===== src/rtl/json_lexer.sv =====
// Streaming JSON tokenizer: byte stream in, one classified token out per handshake.
// A single output register slot holds the current token; a one-byte pending
// register and an EOF flag carry work that a byte produces beyond one token.
module json_lexer #(
    parameter int LEN_W = 16
) (
    input  logic             clk,
    input  logic             rst,
    input  logic             in_valid,
    output logic             in_ready,
    input  logic [7:0]       in_data,
    input  logic             in_last,
    output logic             tok_valid,
    input  logic             tok_ready,
    output logic [3:0]       tok_type,
    output logic [LEN_W-1:0] tok_len,
    output logic [1:0]       tok_status
);

    typedef enum logic [2:0] {
        S_IDLE, S_STR, S_STR_ESC, S_NUM, S_LIT, S_DRAIN
    } state_t;

    typedef enum logic [1:0] {LIT_TRUE, LIT_FALSE, LIT_NULL} lit_t;

    localparam logic [3:0] T_LBRACE   = 4'd0;
    localparam logic [3:0] T_RBRACE   = 4'd1;
    localparam logic [3:0] T_LBRACKET = 4'd2;
    localparam logic [3:0] T_RBRACKET = 4'd3;
    localparam logic [3:0] T_COLON    = 4'd4;
    localparam logic [3:0] T_COMMA    = 4'd5;
    localparam logic [3:0] T_STRING   = 4'd6;
    localparam logic [3:0] T_NUMBER   = 4'd7;
    localparam logic [3:0] T_TRUE     = 4'd8;
    localparam logic [3:0] T_FALSE    = 4'd9;
    localparam logic [3:0] T_NULL     = 4'd10;
    localparam logic [3:0] T_EOF      = 4'd11;
    localparam logic [3:0] T_ERROR    = 4'd15;

    localparam logic [1:0] ST_OK      = 2'd0;
    localparam logic [1:0] ST_INVALID = 2'd1;
    localparam logic [1:0] ST_MISS    = 2'd2;

    localparam logic [LEN_W-1:0] LEN_MAX = {LEN_W{1'b1}};

    function automatic logic is_digit(input logic [7:0] c);
        return (c >= "0") && (c <= "9");
    endfunction

    function automatic logic is_num_char(input logic [7:0] c);
        return is_digit(c) || (c == ".") || (c == "e") || (c == "E") ||
               (c == "+") || (c == "-");
    endfunction

    // Character expected at position idx of the latched literal word.
    function automatic logic [7:0] lit_char(input lit_t kind, input logic [2:0] idx);
        logic [7:0] c;
        c = 8'h00;
        case (kind)
            LIT_TRUE: case (idx)
                3'd1: c = "r";
                3'd2: c = "u";
                3'd3: c = "e";
                default: c = 8'h00;
            endcase
            LIT_FALSE: case (idx)
                3'd1: c = "a";
                3'd2: c = "l";
                3'd3: c = "s";
                3'd4: c = "e";
                default: c = 8'h00;
            endcase
            LIT_NULL: case (idx)
                3'd1: c = "u";
                3'd2: c = "l";
                3'd3: c = "l";
                default: c = 8'h00;
            endcase
            default: c = 8'h00;
        endcase
        return c;
    endfunction

    state_t           state, state_nx;
    logic [LEN_W-1:0] len, len_nx, len_inc;
    lit_t             lit_kind, kind_nx;
    logic [2:0]       lit_idx, idx_nx;
    logic             pend_valid, pend_last, eof_pend;
    logic [7:0]       pend_data;

    logic             slot_free, use_pend, use_eof, use_in, act, cur_last;
    logic [7:0]       cur;
    logic             emit, pend_set, eof_set;
    logic [3:0]       e_type;
    logic [LEN_W-1:0] e_len;
    logic [1:0]       e_status;

    // Source selection and input handshake: pending byte first, then queued EOF, then new input.
    always_comb begin
        slot_free = !tok_valid || tok_ready;
        use_pend  = pend_valid && slot_free;
        use_eof   = !pend_valid && eof_pend && slot_free;
        in_ready  = !rst && slot_free && !pend_valid && !eof_pend;
        use_in    = in_valid && in_ready;
        act       = use_pend || use_in;
        cur       = use_pend ? pend_data : in_data;
        cur_last  = use_pend ? pend_last : in_last;
        len_inc   = (len == LEN_MAX) ? len : len + 1'b1;
    end

    // Next-state and token generation for the byte being processed this cycle.
    always_comb begin
        // NOTE: every output of this block gets a default first so no path leaves
        // a signal unassigned, which would otherwise infer a latch.
        state_nx = state;
        len_nx   = len;
        kind_nx  = lit_kind;
        idx_nx   = lit_idx;
        emit     = 1'b0;
        e_type   = T_LBRACE;
        e_len    = '0;
        e_status = ST_OK;
        pend_set = 1'b0;
        eof_set  = 1'b0;

        if (use_eof) begin
            emit   = 1'b1;
            e_type = T_EOF;
        end else if (act) begin
            case (state)
                S_IDLE: begin
                    case (cur)
                        " ", 8'h09, 8'h0D, 8'h0A: ;
                        "{": begin emit = 1'b1; e_type = T_LBRACE;   end
                        "}": begin emit = 1'b1; e_type = T_RBRACE;   end
                        "[": begin emit = 1'b1; e_type = T_LBRACKET; end
                        "]": begin emit = 1'b1; e_type = T_RBRACKET; end
                        ":": begin emit = 1'b1; e_type = T_COLON;    end
                        ",": begin emit = 1'b1; e_type = T_COMMA;    end
                        "\"": begin
                            state_nx = S_STR;
                            len_nx   = '0;
                        end
                        "t", "f", "n": begin
                            state_nx = S_LIT;
                            kind_nx  = (cur == "t") ? LIT_TRUE :
                                       (cur == "f") ? LIT_FALSE : LIT_NULL;
                            idx_nx   = 3'd1;
                            len_nx   = LEN_W'(1);
                        end
                        default: begin
                            if (cur == "-" || is_digit(cur)) begin
                                state_nx = S_NUM;
                                len_nx   = LEN_W'(1);
                            end else begin
                                emit     = 1'b1;
                                e_type   = T_ERROR;
                                e_status = ST_INVALID;
                                state_nx = S_DRAIN;
                            end
                        end
                    endcase
                end
                S_STR: begin
                    if (cur == "\"") begin
                        emit     = 1'b1;
                        e_type   = T_STRING;
                        e_len    = len;
                        state_nx = S_IDLE;
                    end else begin
                        len_nx = len_inc;
                        if (cur == "\\") state_nx = S_STR_ESC;
                    end
                end
                S_STR_ESC: begin
                    len_nx   = len_inc;
                    state_nx = S_STR;
                end
                S_NUM: begin
                    if (is_num_char(cur)) begin
                        len_nx = len_inc;
                    end else begin
                        // Terminator is kept and re-run through IDLE on the next cycle.
                        emit     = 1'b1;
                        e_type   = T_NUMBER;
                        e_len    = len;
                        pend_set = 1'b1;
                        state_nx = S_IDLE;
                    end
                end
                S_LIT: begin
                    if (cur == lit_char(lit_kind, lit_idx)) begin
                        len_nx = len_inc;
                        idx_nx = lit_idx + 1'b1;
                        if (lit_idx == ((lit_kind == LIT_FALSE) ? 3'd4 : 3'd3)) begin
                            emit     = 1'b1;
                            e_type   = (lit_kind == LIT_TRUE)  ? T_TRUE :
                                       (lit_kind == LIT_FALSE) ? T_FALSE : T_NULL;
                            e_len    = len_inc;
                            state_nx = S_IDLE;
                        end
                    end else begin
                        emit     = 1'b1;
                        e_type   = T_ERROR;
                        e_status = ST_INVALID;
                        state_nx = S_DRAIN;
                    end
                end
                S_DRAIN: ;
                default: state_nx = S_IDLE;
            endcase

            // End of document: settle whatever state the final byte left behind.
            if (cur_last && !pend_set) begin
                if (emit && e_type == T_ERROR) begin
                    state_nx = S_IDLE;
                end else begin
                    case (state_nx)
                        S_IDLE: begin
                            if (emit) begin
                                eof_set = 1'b1;
                            end else begin
                                emit   = 1'b1;
                                e_type = T_EOF;
                            end
                        end
                        S_STR, S_STR_ESC: begin
                            emit     = 1'b1;
                            e_type   = T_ERROR;
                            e_status = ST_MISS;
                            state_nx = S_IDLE;
                        end
                        S_LIT: begin
                            emit     = 1'b1;
                            e_type   = T_ERROR;
                            e_status = ST_INVALID;
                            state_nx = S_IDLE;
                        end
                        S_NUM: begin
                            emit     = 1'b1;
                            e_type   = T_NUMBER;
                            e_len    = len_nx;
                            eof_set  = 1'b1;
                            state_nx = S_IDLE;
                        end
                        default: state_nx = S_IDLE;
                    endcase
                end
            end
        end
    end

    // State, length, literal tracking, pending byte and EOF flag.
    always_ff @(posedge clk or posedge rst) begin
        if (rst) begin
            state      <= S_IDLE;
            len        <= '0;
            lit_kind   <= LIT_TRUE;
            lit_idx    <= '0;
            pend_valid <= 1'b0;
            pend_data  <= '0;
            pend_last  <= 1'b0;
            eof_pend   <= 1'b0;
        end else begin
            // NOTE: sequential state uses non-blocking assignments so every register
            // samples the pre-edge values regardless of statement order.
            state    <= state_nx;
            len      <= len_nx;
            lit_kind <= kind_nx;
            lit_idx  <= idx_nx;
            if (pend_set) begin
                pend_valid <= 1'b1;
                pend_data  <= cur;
                pend_last  <= cur_last;
            end else if (use_pend) begin
                pend_valid <= 1'b0;
            end
            if (eof_set)      eof_pend <= 1'b1;
            else if (use_eof) eof_pend <= 1'b0;
        end
    end

    // Output slot: reload on a new token, otherwise clear once taken.
    always_ff @(posedge clk or posedge rst) begin
        if (rst) begin
            tok_valid  <= 1'b0;
            tok_type   <= '0;
            tok_len    <= '0;
            tok_status <= '0;
        end else if (emit) begin
            tok_valid  <= 1'b1;
            tok_type   <= e_type;
            tok_len    <= e_len;
            tok_status <= e_status;
        end else if (tok_ready) begin
            tok_valid  <= 1'b0;
        end
    end

endmodule


===== config.mk =====
export PLATFORM = ihp-sg13g2
export DESIGN_NAME = json_lexer
export DESIGN_NICKNAME = d
export VERILOG_FILES = /design/src/rtl/json_lexer.sv
export SDC_FILE = /design/constraint.sdc
export NUM_CORES = 1
export LEC_CHECK = 0
export BUFFER_PORTS_ARGS = -buffer_cell sg13g2_buf_2
export CAP_MARGIN = 40
export CORE_ASPECT_RATIO = 1.25
export CORE_MARGIN = 24
export CORE_UTILIZATION = 55
export DETAILED_ROUTE_END_ITERATION = 8
export PLACE_DENSITY_LB_ADDON = 0.2
export SLEW_MARGIN = 20
export SYNTH_ARGS = -nofsm -noshare
export SYNTH_HDL_FRONTEND = slang
export SYNTH_SLANG_ARGS = --single-unit
export TNS_END_PERCENT = 1

===== constraint.sdc =====
create_clock -name clk -period 2.5 [get_ports clk]
set_input_delay 0.125 -clock clk [delete_from_list [all_inputs] [get_ports clk]]
set_output_delay 0.125 -clock clk [all_outputs]
set_load 0.02 [all_outputs]

===== ihp-sg13g2_excerpts/config.mk =====
# Some lines of ihp-sg13g2/config.mk
# The design's config.mk overrides what is set with ?=.
export DONT_USE_CELLS += \
sg13g2_lgcp_1 \
sg13g2_sighold \
sg13g2_slgcp_1 \
sg13g2_dfrbp_2
export IO_PLACER_V ?= Metal2
export IO_PLACER_H ?= Metal3
export MIN_ROUTING_LAYER    ?= Metal2
export MAX_ROUTING_LAYER    ?= Metal5

===== ihp-sg13g2_excerpts/tech.lef =====
# Some lines of ihp-sg13g2/lef/sg13g2_tech.lef
LAYER Metal1
  TYPE ROUTING ;
  DIRECTION HORIZONTAL ;
  PITCH 0.42 ;
  WIDTH 0.16 ;
END Metal1
LAYER Metal2
  TYPE ROUTING ;
  DIRECTION VERTICAL ;
  PITCH 0.48 ;
  WIDTH 0.20 ;
END Metal2
LAYER Metal3
  TYPE ROUTING ;
  DIRECTION HORIZONTAL ;
  PITCH 0.42 ;
  WIDTH 0.20 ;
END Metal3
LAYER Metal4
  TYPE ROUTING ;
  DIRECTION VERTICAL ;
  PITCH 0.48 ;
  WIDTH 0.20 ;
END Metal4
LAYER Metal5
  TYPE ROUTING ;
  DIRECTION HORIZONTAL ;
  PITCH 0.42 ;
  WIDTH 0.20 ;
END Metal5
# Some lines of ihp-sg13g2/lef/sg13g2_stdcell.lef
SITE CoreSite
  CLASS CORE ;
  SIZE 0.48 BY 3.78 ;
END CoreSite

===== ihp-sg13g2_excerpts/setRC.tcl =====
# Some lines of ihp-sg13g2/setRC.tcl
# Resistance in kohm and capacitance in pF, per um of wire. Final timing uses extracted values instead.
set_layer_rc -layer Metal2 -resistance 2.53519E-03 -capacitance 1.69121E-04
set_layer_rc -layer Metal3 -resistance 1.54329E-03 -capacitance 1.82832E-04
set_layer_rc -layer Metal4 -resistance 6.31424E-04 -capacitance 1.66454E-04
set_layer_rc -layer Metal5 -resistance 6.84051E-04 -capacitance 8.57431E-05
set_wire_rc -signal -resistance 2.07259E-03 -capacitance 1.73072E-04
set_wire_rc -clock -resistance 2.48603E-03 -capacitance 1.44812E-04

===== ihp-sg13g2_excerpts/cells.lib =====
/* An excerpt, not the whole library; the values are those that the flow read. Cells: for some kinds
   of gate, the type with the most instances after synthesis of run 1. Some cells of the worst setup
   path after layout of run 1 are included. Delay tables are given for some arcs of that path.
   Everything else is left out. */
/* ihp-sg13g2/lib/sg13g2_stdcell_typ_1p20V_25C.lib */
library (sg13g2_stdcell_typ_1p20V_25C) {
  delay_model : table_lookup;
  capacitive_load_unit (1,pf);
  leakage_power_unit : "1pW";
  time_unit : "1ns";
  voltage_unit : "1V";
  nom_temperature : 25;
  nom_voltage : 1.2;
  operating_conditions (sg13g2_stdcell_typ_1p20V_25C) {
    process : 1;
    temperature : 25;
    voltage : 1.2;
  }
  lu_table_template (TIMING_DELAY_7x7ds1) {
    variable_1 : input_net_transition;
    variable_2 : total_output_net_capacitance;
  }
  cell (sg13g2_dfrbpq_1) {
    area : 48.9888;
    cell_leakage_power : 510.516;
    pin (Q) {
      direction : "output";
      function : "IQ";
      max_capacitance : 0.3;
      timing () {
        related_pin : "CLK";
        timing_sense : non_unate;
        timing_type : rising_edge;
        cell_fall (TIMING_DELAY_7x7ds1) {
          index_1 ("0.0186, 0.0966, 0.174, 0.3294, 0.6408, 1.263, 2.5074");
          index_2 ("0.001, 0.0234, 0.039, 0.0648, 0.108, 0.18, 0.3");
          values ( \
            "0.154285, 0.209118, 0.243731, 0.300859, 0.396453, 0.555453, 0.820278", \
            "0.191894, 0.246853, 0.281603, 0.338701, 0.434144, 0.593605, 0.857955", \
            "0.217177, 0.272107, 0.306819, 0.363899, 0.459339, 0.618299, 0.883161", \
            "0.253708, 0.308658, 0.343414, 0.400468, 0.495945, 0.654813, 0.919667", \
            "0.304544, 0.359502, 0.394272, 0.451322, 0.546755, 0.705678, 0.97054", \
            "0.373717, 0.428682, 0.463415, 0.520528, 0.615938, 0.774976, 1.03977", \
            "0.460282, 0.51517, 0.549932, 0.607023, 0.702482, 0.861511, 1.12629" \
          );
        }
      }
    }
    pin (CLK) {
      direction : "input";
      capacitance : 0.00276968;
      rise_capacitance : 0.00296935;
      fall_capacitance : 0.00253673;
    }
    pin (D) {
      direction : "input";
      capacitance : 0.00141962;
      rise_capacitance : 0.00140953;
      fall_capacitance : 0.00142972;
    }
    pin (RESET_B) {
      direction : "input";
      capacitance : 0.00508666;
      rise_capacitance : 0.00509659;
      fall_capacitance : 0.00507838;
    }
    ff (IQ,IQN) {
      clear : "RESET_B'";
      clocked_on : "CLK";
      next_state : "D";
    }
  }
  cell (sg13g2_nand2_1) {
    area : 7.2576;
    cell_leakage_power : 81.2456;
    pin (Y) {
      direction : "output";
      function : "!(A*B)";
      max_capacitance : 0.3;
    }
    pin (A) {
      direction : "input";
      capacitance : 0.00288593;
      rise_capacitance : 0.00292764;
      fall_capacitance : 0.00284422;
    }
    pin (B) {
      direction : "input";
      capacitance : 0.00297812;
      rise_capacitance : 0.00309603;
      fall_capacitance : 0.0028602;
    }
  }
  cell (sg13g2_nand4_1) {
    area : 10.8864;
    pin (Y) {
      direction : "output";
      function : "!(A*B*C*D)";
      max_capacitance : 0.3;
      timing () {
        related_pin : "C";
        timing_sense : negative_unate;
        timing_type : combinational;
        cell_fall (TIMING_DELAY_7x7ds1) {
          index_1 ("0.0186, 0.0966, 0.174, 0.3294, 0.6408, 1.263, 2.5074");
          index_2 ("0.001, 0.0234, 0.039, 0.0648, 0.108, 0.18, 0.3");
          values ( \
            "0.0791897, 0.257114, 0.379621, 0.581898, 0.920276, 1.48483, 2.42468", \
            "0.10484, 0.287102, 0.410026, 0.612881, 0.951772, 1.51633, 2.45636", \
            "0.122763, 0.31317, 0.436788, 0.639716, 0.978718, 1.5433, 2.48382", \
            "0.149237, 0.359991, 0.487556, 0.692292, 1.03187, 1.59691, 2.53813", \
            "0.184844, 0.43981, 0.57861, 0.793643, 1.13878, 1.70466, 2.64554", \
            "0.231357, 0.56474, 0.728882, 0.968928, 1.3381, 1.91894, 2.86522", \
            "0.305536, 0.750595, 0.96008, 1.24848, 1.67121, 2.30329, 3.28792" \
          );
        }
      }
    }
    pin (A) {
      direction : "input";
      capacitance : 0.00287103;
      rise_capacitance : 0.00290247;
      fall_capacitance : 0.00283958;
    }
    pin (B) {
      direction : "input";
      capacitance : 0.00301034;
      rise_capacitance : 0.00310698;
      fall_capacitance : 0.00291369;
    }
    pin (C) {
      direction : "input";
      capacitance : 0.00302907;
      rise_capacitance : 0.00313842;
      fall_capacitance : 0.00291972;
    }
    pin (D) {
      direction : "input";
      capacitance : 0.00299934;
      rise_capacitance : 0.00312127;
      fall_capacitance : 0.00287742;
    }
  }
  cell (sg13g2_o21ai_1) {
    area : 9.072;
    cell_leakage_power : 126.64;
    pin (Y) {
      direction : "output";
      function : "!((A1+A2)*B1)";
      max_capacitance : 0.3;
    }
    pin (A1) {
      direction : "input";
      capacitance : 0.00337155;
      rise_capacitance : 0.00346418;
      fall_capacitance : 0.00327892;
    }
    pin (A2) {
      direction : "input";
      capacitance : 0.0033406;
      rise_capacitance : 0.00352754;
      fall_capacitance : 0.00315366;
    }
    pin (B1) {
      direction : "input";
      capacitance : 0.00320963;
      rise_capacitance : 0.00329962;
      fall_capacitance : 0.00311964;
    }
  }
}

After elaboration in Yosys (flattened, before gate mapping) --
Index checks and enable logic that the tools add are counted.
Word-level totals: flip-flop bits (word level) 58, bits in latches 0, memory bits (writable) 0, memory bits (read-only) 0, bits of input ports 13, output and inout port bits 24, logic and storage cells 203, memories 0
Cells by class: $add $sub $neg 2, $mul 0, div/mod/pow operators 0, magnitude comparators 2, equality and inequality tests 41, shifts and indexed selects 0, mux-type cells 102, bitwise operators 1, reduce and logical (&&, ||, !) cells 43
Operator list (number):
- $mux W16 | 14
- $pmux W16 S3 | 2
- $eq A8 B7 Y1 const B | 10
- $pmux W16 S5 | 1
- $eq A8 B6 Y1 const B | 7
- $mux W3 | 16
- $mux W4 | 10
- $mux W1 | 32
- $mux W8 | 4
- $pmux W7 S4 | 1
- $eq A8 B4 Y1 const B | 3
- $pmux W4 S6 | 1
- $pmux W8 S3 | 1
- $pmux W7 S3 | 1
- $eq A3 B2 Y1 const B | 6
- $pmux W3 S6 | 1
- $add A16 B1 Y16 const B | 1
- $eq A16 B16 Y1 const B | 1
- $mux W2 | 8
- $pmux W4 S4 | 1
- $pmux W7 S2 | 1
- $reduce_or A14 Y1 | 1
- $eq A3 B3 Y1 const B | 4
- $pmux W4 S3 | 1
- other kinds (32) | 63

Longest topological paths before layout --
Gate-level depths: netlist of run 1.
word-level depth 23, gate-level depth with buffers 15, mapped depth without buffers 10

Worst setup path before layout of run 1 --
No wires, ideal clock.
kind reg-to-reg, from register tok_valid, to register tok_len[1], arrival time 1727 ps, required time 2375 ps, setup slack 648 ps, stages on the path, launching flop included 15, buffers on the path 4, clock period less this slack 1852 ps, path through dfrbpq_1 > nor2b_2 > buf_8 > buf_8 > o21ai_1 > a21oi_1 > nor4_2 > nand4_1 > nand2_2 > nand4_1 > buf_4 > buf_8 > a221oi_1 > nand2b_1 > nand3_1
Between the ends: longest elaborated chain between the ends 22, elaborated cells between the ends (all ways) 104
RTL lines:
- from (decl) | line 13 | output logic tok_valid,
- from (signal assigned) | line 286 | tok_valid <= 1'b0;
- from (signal assigned) | line 291 | tok_valid <= 1'b1;
- from (signal assigned) | line 296 | tok_valid <= 1'b0;
- $logic_not A1 Y1 * | line 100 | slot_free = !tok_valid || tok_ready;
- $logic_or A1 B1 Y1 * | line 100
- $logic_and A1 B1 Y1 | line 101 | use_pend = pend_valid && slot_free;
- $mux W8 | line 106 | cur = use_pend ? pend_data : in_data;
- $ge A8 B6 Y1 or $le A8 B6 Y1 (tied branches) | line 47 | return (c >= "0") && (c <= "9");
- $logic_and A1 B1 Y1 | line 47
- $logic_or A1 B1 Y1 (4 in a row) | line 51 | return is_digit(c) || (c == ".") || (c == "e") || (c == "E") ||
- $logic_or A1 B1 Y1 | line 52 | (c == "+") || (c == "-");
- [... 3 more ...]
- $mux W3 | line 126 | if (use_eof) begin
- $eq A3 B3 Y1, or another cell as far along | line 218 | case (state_nx)
- $reduce_or A5 Y1 (no line)
- $mux W1
- $mux W1 | line 215 | if (emit && e_type == T_ERROR) begin
- $mux W1 | line 214 | if (cur_last && !pend_set) begin
- $mux W1 | line 129 | end else if (act) begin
- $mux W1 | line 126
- to (signal assigned) | line 293 | tok_len <= e_len;
- to (decl) | line 16 | output logic [LEN_W-1:0] tok_len,
Every way passes the cells marked *; elsewhere a longest branch is shown, timed or not. The select of a mux whose other input is x is not followed. A chain may end at the register's enable or synchronous reset.

Worst setup path after layout of run 1 --
from register tok_valid, to register tok_len[5]
Same word-level chain as after synthesis.

Cells and area after synthesis of run 1, for the excerpt's cell types --
Instances and area:
- o21ai_1 | number 81, area 734.8 sq um
- nand2_1 | number 79, area 573.4 sq um
- dfrbpq_1 | number 58, area 2841.4 sq um
- nand4_1 | number 19, area 206.8 sq um
- other types (34) | number 465, area 4824.7 sq um
- total | number 702, area 9181.1 sq um

Worst setup path after layout of run 1, arc by arc --
Loads are pin plus wire capacitance. Wire resistance can move a delay away from a plain table lookup.
Launch: kind reg-to-reg, launch clock arrival 0.2913 ns
Arc by arc:
- dfrbpq_1 | arc CLK->Q, edge in and out rise->fall, input wire delay 0.0000 ns, input slew 0.0260 ns, fanout 3, output load 0.0155 pF, arc delay 0.1932 ns
- nand2b_2 | arc B->Y, edge in and out fall->rise, input wire delay 0.0002 ns, input slew 0.0555 ns, fanout 8, output load 0.0449 pF, arc delay 0.1029 ns
- buf_1 | arc A->X, edge in and out rise->rise, input wire delay 0.0009 ns, input slew 0.1048 ns, fanout 6, output load 0.0301 pF, arc delay 0.1699 ns
- nand3_1 | arc C->Y, edge in and out rise->fall, input wire delay 0.0005 ns, input slew 0.1286 ns, fanout 3, output load 0.0151 pF, arc delay 0.1810 ns
- and4_1 | arc A->X, edge in and out fall->fall, input wire delay 0.0003 ns, input slew 0.1581 ns, fanout 1, output load 0.0064 pF, arc delay 0.1316 ns
- nor4_2 | arc B->Y, edge in and out fall->rise, input wire delay 0.0000 ns, input slew 0.0348 ns, fanout 3, output load 0.0122 pF, arc delay 0.1789 ns
- nand4_1 | arc C->Y, edge in and out rise->fall, input wire delay 0.0001 ns, input slew 0.1611 ns, fanout 2, output load 0.0117 pF, arc delay 0.2102 ns
- nand2_2 | arc B->Y, edge in and out fall->rise, input wire delay 0.0001 ns, input slew 0.1688 ns, fanout 6, output load 0.0278 pF, arc delay 0.1217 ns
- nand4_1 | arc A->Y, edge in and out rise->fall, input wire delay 0.0005 ns, input slew 0.0941 ns, fanout 4, output load 0.0183 pF, arc delay 0.2258 ns
- buf_1 | arc A->X, edge in and out fall->fall, input wire delay 0.0004 ns, input slew 0.2301 ns, fanout 8, output load 0.0448 pF, arc delay 0.2220 ns
- a221oi_1 | arc A2->Y, edge in and out fall->rise, input wire delay 0.0011 ns, input slew 0.1448 ns, fanout 1, output load 0.0066 pF, arc delay 0.2126 ns
- nand2b_1 | arc A_N->Y, edge in and out rise->rise, input wire delay 0.0001 ns, input slew 0.1552 ns, fanout 1, output load 0.0046 pF, arc delay 0.1122 ns
- nand3_1 | arc C->Y, edge in and out rise->fall, input wire delay 0.0000 ns, input slew 0.0564 ns, fanout 1, output load 0.0030 pF, arc delay 0.0816 ns
End of the path: arrival time 2.4391 ns, required time 2.6725 ns, setup slack 0.2334 ns

==> flow_metrics.env, run 1 <==
export IMPL_status="finished with violations"
export IMPL_failed_checks="max-fanout violations"
export IMPL_rsz0062_at_grt="false"
export IMPL_peakVddDrop_uv=6080
export IMPL_antenna_found_initial=0
export IMPL_post_synth_top_count_cell="o21ai_1"
export IMPL_drc=0
export IMPL_cts_root_buf="buf_8"
export IMPL_cp_required_ns=2.67
export IMPL_tritoncts="done"
export IMPL_nWellTaps=0
export IMPL_vias=5508
export IMPL_max_freq_mhz=441
export IMPL_clock_sinks=58
export IMPL_synth_distinct_cells=38
export IMPL_ys_top_cells_by_area="dfrbpq_1 (31%), o21ai_1 (8.0%), nand2_1 (6.2%), a22oi_1 (5.1%), nand3_1 (3.6%)"
export IMPL_htreeDepth=4
export IMPL_ys_seq_elements=58
export IMPL_grt_metal3_usage=0.121
export IMPL_finClkSkew_ns=0.00895
export IMPL_insertion_delay_ns=0.30
export IMPL_globalRouteOverflowTotal=0
export IMPL_worstPathCellList="nand2b_2 > buf_1 > nand3_1 > and4_1 > nor4_2 > nand4_1 > nand2_2 > nand4_1 > buf_1 > a221oi_1 > nand2b_1 > nand3_1"
export IMPL_grt_usage=0.0914
export IMPL_hpwlAfterDp_um=16500
export IMPL_cts_buffers=17
export IMPL_cp_arrival_ns=2.44
export IMPL_drv_cap=0
export IMPL_slew_violations=0
export IMPL_die_h_um=192
export IMPL_hold_path_class="input port to register"
export IMPL_final_util=0.624
export IMPL_fin_tns_setup_ns=0
export IMPL_setup_viol=0
export IMPL_synth_common_cells="o21ai_1 (81), nand2_1 (79), dfrbpq_1 (58), a22oi_1 (43), nor2_1 (37)"
export IMPL_area_growth_pct=9.50
export IMPL_grt_pass1_wl_um=33000
export IMPL_dr_first_iter_drc_count=560
export IMPL_diodes=0
export IMPL_slowest_delay_ns=0.23
export IMPL_cp_end_kind="register"
export IMPL_worst_slew_pin_slew_ns=0.336
export IMPL_cp_slowest_cell="nand4_1"
export IMPL_ant_nets=0
export IMPL_hold_buffers=0
export IMPL_place_gp_congestion=0.550
export IMPL_drt_total_wl_um=21100
export IMPL_crit_type="register to register"
export IMPL_ff2ff_path_depth=12
export IMPL_portBuffers=36
export IMPL_synthesis_nets=715
export IMPL_startpoint_type="register"
export IMPL_fp_dieArea_um2=31500
export IMPL_p_per_area_nw_per_um2=435
export IMPL_gr_max_usage_layer="Metal2"
export IMPL_grt_max_degree=17
export IMPL_viasPerCell=7.25
export IMPL_io_pins=37
export IMPL_drv_fanout=1
export IMPL_grt_use_metal2=0.253
export IMPL_drt_first_pass_iters=5
export IMPL_power_leakage_nw=440
export IMPL_fin_nets=769
export IMPL_multi_input_area_um2=5340
export IMPL_final_layout_size_suffix_gt1_frac=0.107
export IMPL_synth_top_area_share=0.309
export IMPL_clk_pin_slew_ns=0.03
export IMPL_clk_path_buf_depth=2
export IMPL_fin_crit_ns=2.27
export IMPL_hold_depth=2
export IMPL_hold_viol_final=0
export IMPL_die_w_um=164
export IMPL_yosysTopAreaCell="dfrbpq_1"
export IMPL_crit_fanout=8
export IMPL_num_rows=37
export IMPL_synth_yosys_seq_area_share=0.309
export IMPL_start_util=0.570
export IMPL_synthesis_area_um2=9180
export IMPL_synth_warnings=1
export IMPL_wl_per_cell_um=27.8
export IMPL_syn_inst=702
export IMPL_timing_slew_headroom=0.866
export IMPL_grt_use_metal4=0.00752
export IMPL_n_fill_cell=850
export IMPL_fin_crit_sh=0.907
export IMPL_grt_pass1_vias=5157
export IMPL_ff_latch_area_um2=2840
export IMPL_synth_flop_cell="dfrbpq_1"
export IMPL_syn_avg_cell_area_um2=13.1
export IMPL_coreArea_um2=16100
[final timing paths]
path                                         start                  endpoint  slack [ns]
min in group asynchronous                      rst      state[0]$_DFFE_PP0P_        0.18
max                          tok_valid$_DFFE_PP0P_    tok_len[5]$_DFFE_PP0P_        0.23
max reg2reg                  tok_valid$_DFFE_PP0P_    tok_len[5]$_DFFE_PP0P_        0.23
max in group asynchronous                      rst  pend_data[1]$_DFFE_PP0P_        1.67
min reg2reg                tok_len[15]$_DFFE_PP0P_   tok_len[15]$_DFFE_PP0P_        0.29
min                                        in_last     pend_last$_DFFE_PP0P_        0.05
[state kept, by name (all words and copies together), names as in the netlist, 2 cells and up]
register,count
tok_type,4
pend_data,8
lit_idx,3
lit_kind,2
len,16
tok_len,16
state,3
tok_status,2
[critical path, delay by kind of cell (launching register included)]
family,cells,cell delay (ns)
flops,1,0.19
compound gates,1,0.21
simple gates,9,1.34
buf+inv,2,0.39
[report_power, final]
part / switching [mW] / internal, mW
registers: 0.133 / 1.51
clock network: 0.369 / 0.963
logic: 0.879 / 0.511
[cells by family after synthesis]
| kind of cell | after synthesis | synth area share |
|---|---|---|
| compound gates | 190 | 0.215 |
| buf+inv | 108 | 0.110 |
| simple gates | 327 | 0.330 |
| xor+xnor | 5 | 0.00790 |
| mux | 14 | 0.0277 |
| flops | 58 | 0.309 |
[cell usage in the layout, fill, tap and decap left out, types with 21 or more instances in the layout]
master    count
a21o_1       21
a21oi_1      27
a22oi_1      43
buf_1        62
buf_2        45
dfrbpq_1     58
inv_1        39
nand2_1      79
nand2b_1     34
nand3_1      36
nor2_1       36
nor3_1       24
o21ai_1      81
[repair_timing]
action                                  4_1_cts  5_1_grt
setup buffers                                 0        6
resized for setup                             0        3
endpoints found under the setup margin        0       19
[metrics by stage]
| step | hold WS (ns) | power [mW] | instance area [um2] | instances | setup slack [ns] |
|---|---|---|---|---|---|
| 6_report | 0.0495 | 4.37 | 10100 | 760 | 0.233 |
| 5_1_grt | 0.0274 | 4.58 | 10100 | 760 | 0.0176 |
| 4_1_cts | 0.0309 | 4.33 | 10000 | 754 | 0.0415 |
| 3_5_place_dp | 0.285 | 2.99 | 9220 | 731 | 0.0641 |
| 3_3_place_gp | 0.276 | 2.95 | 9220 | 731 | 0.109 |
| 2_1_floorplan | 0.256 | 2.75 | 9180 | 702 | 0.648 |
[layer usage]
| layer | share of wire | vias to the layer above | wire length (um) |
|---|---|---|---|
| Metal1 | - | 2630 | - |
| Metal2 | 0.51 | 2522 | 10800 |
| Metal3 | 0.39 | 356 | 8160 |
| Metal4 | 0.10 | 0 | 2190 |
| Metal5 | 0 | - | 0 |
[cell type report]
cell class,count,share of cell area
Clock buffer,17,0.0745
Clock inverter,6,0.00325
Inverter,34,0.0189
Multi-Input combinational cell,536,0.531
Sequential cell,58,0.283
Timing Repair Buffer,109,0.0900
No activity file was read; power rests on OpenSTA's default activity.
==> run 2, diff against run 1 <==
--- a/config.mk
+++ b/config.mk
@@ -11,7 +11,7 @@
 export CORE_MARGIN = 24
 export CORE_UTILIZATION = 55
 export DETAILED_ROUTE_END_ITERATION = 8
-export PLACE_DENSITY_LB_ADDON = 0.2
+export PLACE_DENSITY = 0.81
 export SLEW_MARGIN = 20
 export SYNTH_ARGS = -nofsm -noshare
 export SYNTH_HDL_FRONTEND = slang
==> flow_metrics.env, run 2 (synthesis gave the netlist of run 1 again) <==
export IMPL_status="finished with violations"
export IMPL_failed_checks="max-fanout violations"
export IMPL_crit_type="register to register"
export IMPL_grt_pass1_wl_um=32000
export IMPL_portBuffers=36
export IMPL_grt_max_degree=17
export IMPL_multi_input_area_um2=5340
export IMPL_fin_tns_setup_ns=0
export IMPL_hold_viol_final=0
export IMPL_mostFrequentLayoutCells="o21ai_1 (81), nand2_1 (79), buf_1 (60)"
export IMPL_cp_arrival_ns=2.51
export IMPL_slew_violations=0
export IMPL_globalRouteOverflowTotal=0
export IMPL_antenna_found_initial=0
export IMPL_final_common_cell="o21ai_1"
export IMPL_drv_fanout=1
export IMPL_drt_first_pass_iters=5
export IMPL_area_growth_pct=9.42
export IMPL_die_h_um=192
export IMPL_peakVddDrop_uv=9120
export IMPL_htreeDepth=4
export IMPL_largestRegisters="len x16, tok_len x16, pend_data x8"
export IMPL_nWellTaps=0
export IMPL_finClkSkew_ns=0.00935
export IMPL_dr_first_iter_drc_count=621
export IMPL_grt_pass1_vias=5069
export IMPL_wl_per_cell_um=26.5
export IMPL_diodes=0
export IMPL_setup_viol=0
export IMPL_rsz0062_at_grt="true"
export IMPL_cp_end_kind="register"
export IMPL_fin_crit_ns=2.34
export IMPL_drc=0
export IMPL_ant_nets=0
export IMPL_final_layout_size_suffix_gt1_frac=0.106
export IMPL_instances_no_fill=758
export IMPL_cts_root_buf="buf_8"
export IMPL_fin_nets=767
export IMPL_die_w_um=164
export IMPL_fin_crit_sh=0.935
export IMPL_worst_slew_pin_slew_ns=0.373
export IMPL_dr_wl_metal4_um=2100
export IMPL_clk_pin_slew_ns=0.03
export IMPL_tritoncts="done"
export IMPL_coreArea_um2=16100
export IMPL_ff_latch_area_um2=2840
export IMPL_clk_path_buf_depth=2
export IMPL_num_rows=37
export IMPL_io_pins=37
export IMPL_p_per_area_nw_per_um2=430
export IMPL_totalPowerFinal_mw=4.32
export IMPL_fp_dieArea_um2=31500
export IMPL_max_freq_mhz=428
export IMPL_drv_cap=0
export IMPL_drt_total_wl_um=20100
export IMPL_timing_slew_headroom=0.851
export IMPL_cp_required_ns=2.67
export IMPL_place_gp_congestion=0.514
export IMPL_power_leakage_nw=440
export IMPL_viasPerCell=7.40
export IMPL_start_util=0.570
export IMPL_hold_path_class="input port to register"
export IMPL_timing_hold_ws_ns=0.0602
export IMPL_clock_sinks=58
export IMPL_finalInstanceArea_um2=10000
export IMPL_vias=5610
export IMPL_grt_usage=0.0878
export IMPL_hpwlAfterDp_um=15800
export IMPL_wl_metal3_um=7660
export IMPL_dpl_cell_count=728
export IMPL_crit_fanout=8
export IMPL_dpl_instance_area_um2=9180
export IMPL_startpoint_type="register"
export IMPL_wl_metal2_um=10300
export IMPL_n_fill_cell=846
export IMPL_insertion_delay_ns=0.30
export IMPL_cts_buffers=17
-- run 2: changes by cell type in the layout (fill, tap and decap cells not counted) --
cell,change
buf_1,-2
buf_2,-2
buf_4,+2
buf_8,-1
dlygate4sd3_1,+1
nor2_1,+1
nor2_2,-1
nor3_1,-1
nor3_2,+1
-- run 2: timing repair --
action	4_1_cts	5_1_grt
hold endpoints to repair	0	1
endpoints found under the setup margin	0	24
gates resized for setup	0	4
setup buffers	0	6
hold buffers	0	1
-- run 2: layout make-up --
| cell class | instances | share of cell area |
|---|---|---|
| Sequential cell | 58 | 0.283 |
| Timing Repair Buffer | 107 | 0.0890 |
| Multi-Input combinational cell | 536 | 0.531 |
| Clock inverter | 6 | 0.00325 |
| Inverter | 34 | 0.0190 |
| Clock buffer | 17 | 0.0746 |
-- run 2: where the power goes --
group          total [mW]  internal, mW  switching [mW]
clock                1.32         0.963           0.360
combinational        1.35         0.507           0.841
sequential           1.65          1.51           0.139
-- run 2: path summary, 6_finish.rpt --
kind | startpoint | slack (ns) | cells past startpoint | endpoint
setup / recovery | pend_valid$_DFFE_PP0P_ | 0.16 | 14 | tok_status[0]$_DFFE_PP0P_
hold / removal | in_data[4] | 0.06 | 2 | pend_data[4]$_DFFE_PP0P_
setup reg to reg | pend_valid$_DFFE_PP0P_ | 0.16 | 14 | tok_status[0]$_DFFE_PP0P_
hold reg to reg | tok_len[15]$_DFFE_PP0P_ | 0.28 | 2 | tok_len[15]$_DFFE_PP0P_
max in group asynchronous | rst | 1.65 | 5 | pend_data[2]$_DFFE_PP0P_
min in group asynchronous | rst | 0.16 | 2 | tok_len[10]$_DFFE_PP0P_
-- run 2: critical path, cell delays in order (launching register included) --
cell	delay, ns
dfrbpq_1	0.27
buf_2	0.15
nand2_1	0.09
nor4_1	0.20
nand3b_1	0.17
nand3_1	0.08
buf_4	0.11
nor3_2	0.05
a221oi_1	0.18
nand4_1	0.22
a22oi_1	0.32
buf_8	0.17
buf_1	0.08
a22oi_1	0.07
nand2_1	0.06
-- run 2: routing by layer --
layer / global-route usage / vias up / part of all wire
Metal3: 0.116 / 385 / 0.38
Metal1: - / 2620 / -
Metal4: 0.00549 / 2 / 0.10
Metal5: 0 / - / 0.00020
Metal2: 0.245 / 2603 / 0.51
-- run 2: stage by stage --
step / utilization / setup WS, ns
final: 0.624 / 0.162
after global routing: 0.624 / -0.00609
after CTS: 0.618 / 0.158
after detailed placement: 0.570 / 0.174
after global placement: 0.570 / 0.189
after floorplan: - / 0.648
==> run 3, diff against run 2 <==
--- a/config.mk
+++ b/config.mk
@@ -11,7 +11,7 @@
 export CORE_MARGIN = 24
 export CORE_UTILIZATION = 55
 export DETAILED_ROUTE_END_ITERATION = 8
-export PLACE_DENSITY = 0.81
+export PLACE_DENSITY = 0.74
 export SLEW_MARGIN = 20
 export SYNTH_ARGS = -nofsm -noshare
 export SYNTH_HDL_FRONTEND = slang
==> flow_metrics.env, run 3 (synthesis gave the netlist of run 1 again) <==
export IMPL_vias=5534
export IMPL_failed_checks="max-fanout violations"
export IMPL_status="finished with violations"
export IMPL_nWellTaps=0
export IMPL_clock_sinks=58
export IMPL_hold_viol_final=0
export IMPL_antenna_found_initial=0
export IMPL_fin_nets=770
export IMPL_fp_dieArea_um2=31500
export IMPL_htreeDepth=4
export IMPL_tritoncts="done"
export IMPL_insertion_delay_ns=0.30
export IMPL_finClkSkew_ns=0.00693
export IMPL_hold_buffers=0
export IMPL_die_h_um=192
export IMPL_portBuffers=36
export IMPL_crit_start="tok_valid$_DFFE_PP0P_"
export IMPL_cp_end_kind="register"
export IMPL_slew_violations=0
export IMPL_fin_crit_sh=0.921
export IMPL_drt_total_wl_um=20500
export IMPL_dr_first_iter_drc_count=546
export IMPL_io_pins=37
export IMPL_cp_arrival_ns=2.48
export IMPL_r2r_start="tok_valid$_DFFE_PP0P_"
export IMPL_p_per_area_nw_per_um2=431
export IMPL_cts_root_buf="buf_8"
export IMPL_hold_start="in_last"
export IMPL_finalInstanceArea_um2=10100
export IMPL_coreArea_um2=16100
export IMPL_power_leakage_nw=438
export IMPL_start_util=0.570
export IMPL_grt_pass1_wl_um=32700
export IMPL_grt_pass1_vias=5109
export IMPL_clk_pin_slew_ns=0.03
export IMPL_drv_fanout=1
export IMPL_setup_viol=0
export IMPL_area_growth_pct=9.64
export IMPL_peakVddDrop_uv=5190
export IMPL_drt_first_pass_iters=5
export IMPL_grt_max_degree=17
export IMPL_globalRouteOverflowTotal=0
export IMPL_final_common_cell="o21ai_1"
export IMPL_cp_required_ns=2.68
export IMPL_hpwlAfterDp_um=16200
export IMPL_hold_path_class="input port to register"
export IMPL_fin_tns_setup_ns=0
export IMPL_mostFrequentLayoutCells="o21ai_1 (81), nand2_1 (79), buf_1 (60)"
export IMPL_wl_per_cell_um=27.0
export IMPL_num_rows=37
export IMPL_place_gp_congestion=0.575
export IMPL_drc=0
export IMPL_timing_hold_ws_ns=0.0306
export IMPL_diodes=0
export IMPL_rsz0062_at_grt="true"
export IMPL_viasPerCell=7.27
export IMPL_fin_crit_ns=2.30
export IMPL_die_w_um=164
export IMPL_drv_cap=0
export IMPL_ant_nets=0
export IMPL_crit_type="register to register"
export IMPL_cts_buffers=17
export IMPL_final_layout_size_suffix_gt1_frac=0.110
export IMPL_timing_slew_headroom=0.868
export IMPL_regToRegSetupSlack_ns=0.20
export IMPL_worst_slew_pin_slew_ns=0.331
export IMPL_max_freq_mhz=434
export IMPL_dpl_instance_area_um2=9260
export IMPL_startpoint_type="register"
export IMPL_largestRegisters="len x16, tok_len x16, pend_data x8"
export IMPL_clk_path_buf_depth=2
export IMPL_crit_fanout=8
export IMPL_grt_usage=0.0907
[run 3: cell count changes in the layout (fill, tap and decap cells not counted)]
cell           change
buf_2              +5
buf_4              -2
buf_8              +1
dlygate4sd3_1      -1
nor2_1             -1
nor2_2             +1
nor3_1             +1
nor3_2             -1
[run 3: metrics by stage]
stage          setup WS, ns  power, mW  utilization  cells
2_1_floorplan         0.648       2.75            -    702
3_3_place_gp          0.229       2.96        0.575    736
3_5_place_dp          0.113       2.99        0.575    736
4_1_cts              0.0983       4.32        0.623    759
5_1_grt            -0.00666       4.55        0.625    761
6_report              0.197       4.34        0.625    761
[run 3: path summary, 6_finish.rpt]
path | endpoint | depth (start not counted)
worst max-delay path | tok_len[10]$_DFFE_PP0P_ | 14
worst min register to register | tok_len[13]$_DFFE_PP0P_ | 2
min in group asynchronous | len[8]$_DFFE_PP0P_ | 2
worst max register to register | tok_len[10]$_DFFE_PP0P_ | 14
max in group asynchronous | pend_data[3]$_DFFE_PP0P_ | 4
worst min-delay path | pend_last$_DFFE_PP0P_ | 2
[run 3: layout make-up]
| cell class | count | area, um2 |
|---|---|---|
| multi-input cells | 536 | 5340 |
| inverters | 34 | 191 |
| clock buffers | 17 | 749 |
| repair buffers | 110 | 918 |
| fillers | 857 | 6040 |
| flip-flops and latches | 58 | 2840 |
| clock inverters | 6 | 32.7 |
[run 3: per-layer routing]
layer | wire length [um] | vias up | track usage
Metal5 | 0 | - | 0
Metal4 | 2430 | 0 | 0.0134
Metal3 | 7790 | 376 | 0.119
Metal2 | 10300 | 2525 | 0.246
Metal1 | - | 2633 | -
[run 3: critical path, cell delays in order, from the launching register on]
cell      delay [ns]
dfrbpq_1        0.20
nor2b_2         0.24
buf_2           0.18
o21ai_1         0.11
a221oi_1        0.21
nor4_2          0.08
and4_1          0.18
a221oi_1        0.21
buf_2           0.16
buf_1           0.17
buf_1           0.13
nor2b_1         0.04
o21ai_1         0.08
a21o_1          0.12
nand3_1         0.07
[run 3: timing repair]
action / 4_1_cts / 5_1_grt
setup buffers: 0 / 2
hold endpoints to repair: 0 / 0
resized for setup: 0 / 2
endpoints found under the setup margin: 0 / 21
[run 3: power breakdown]
part	switching, mW	total [mW]	internal [mW]
combinational	0.863	1.37	0.502
sequential	0.132	1.65	1.51
clock	0.359	1.32	0.963
total	1.35	4.34	2.98
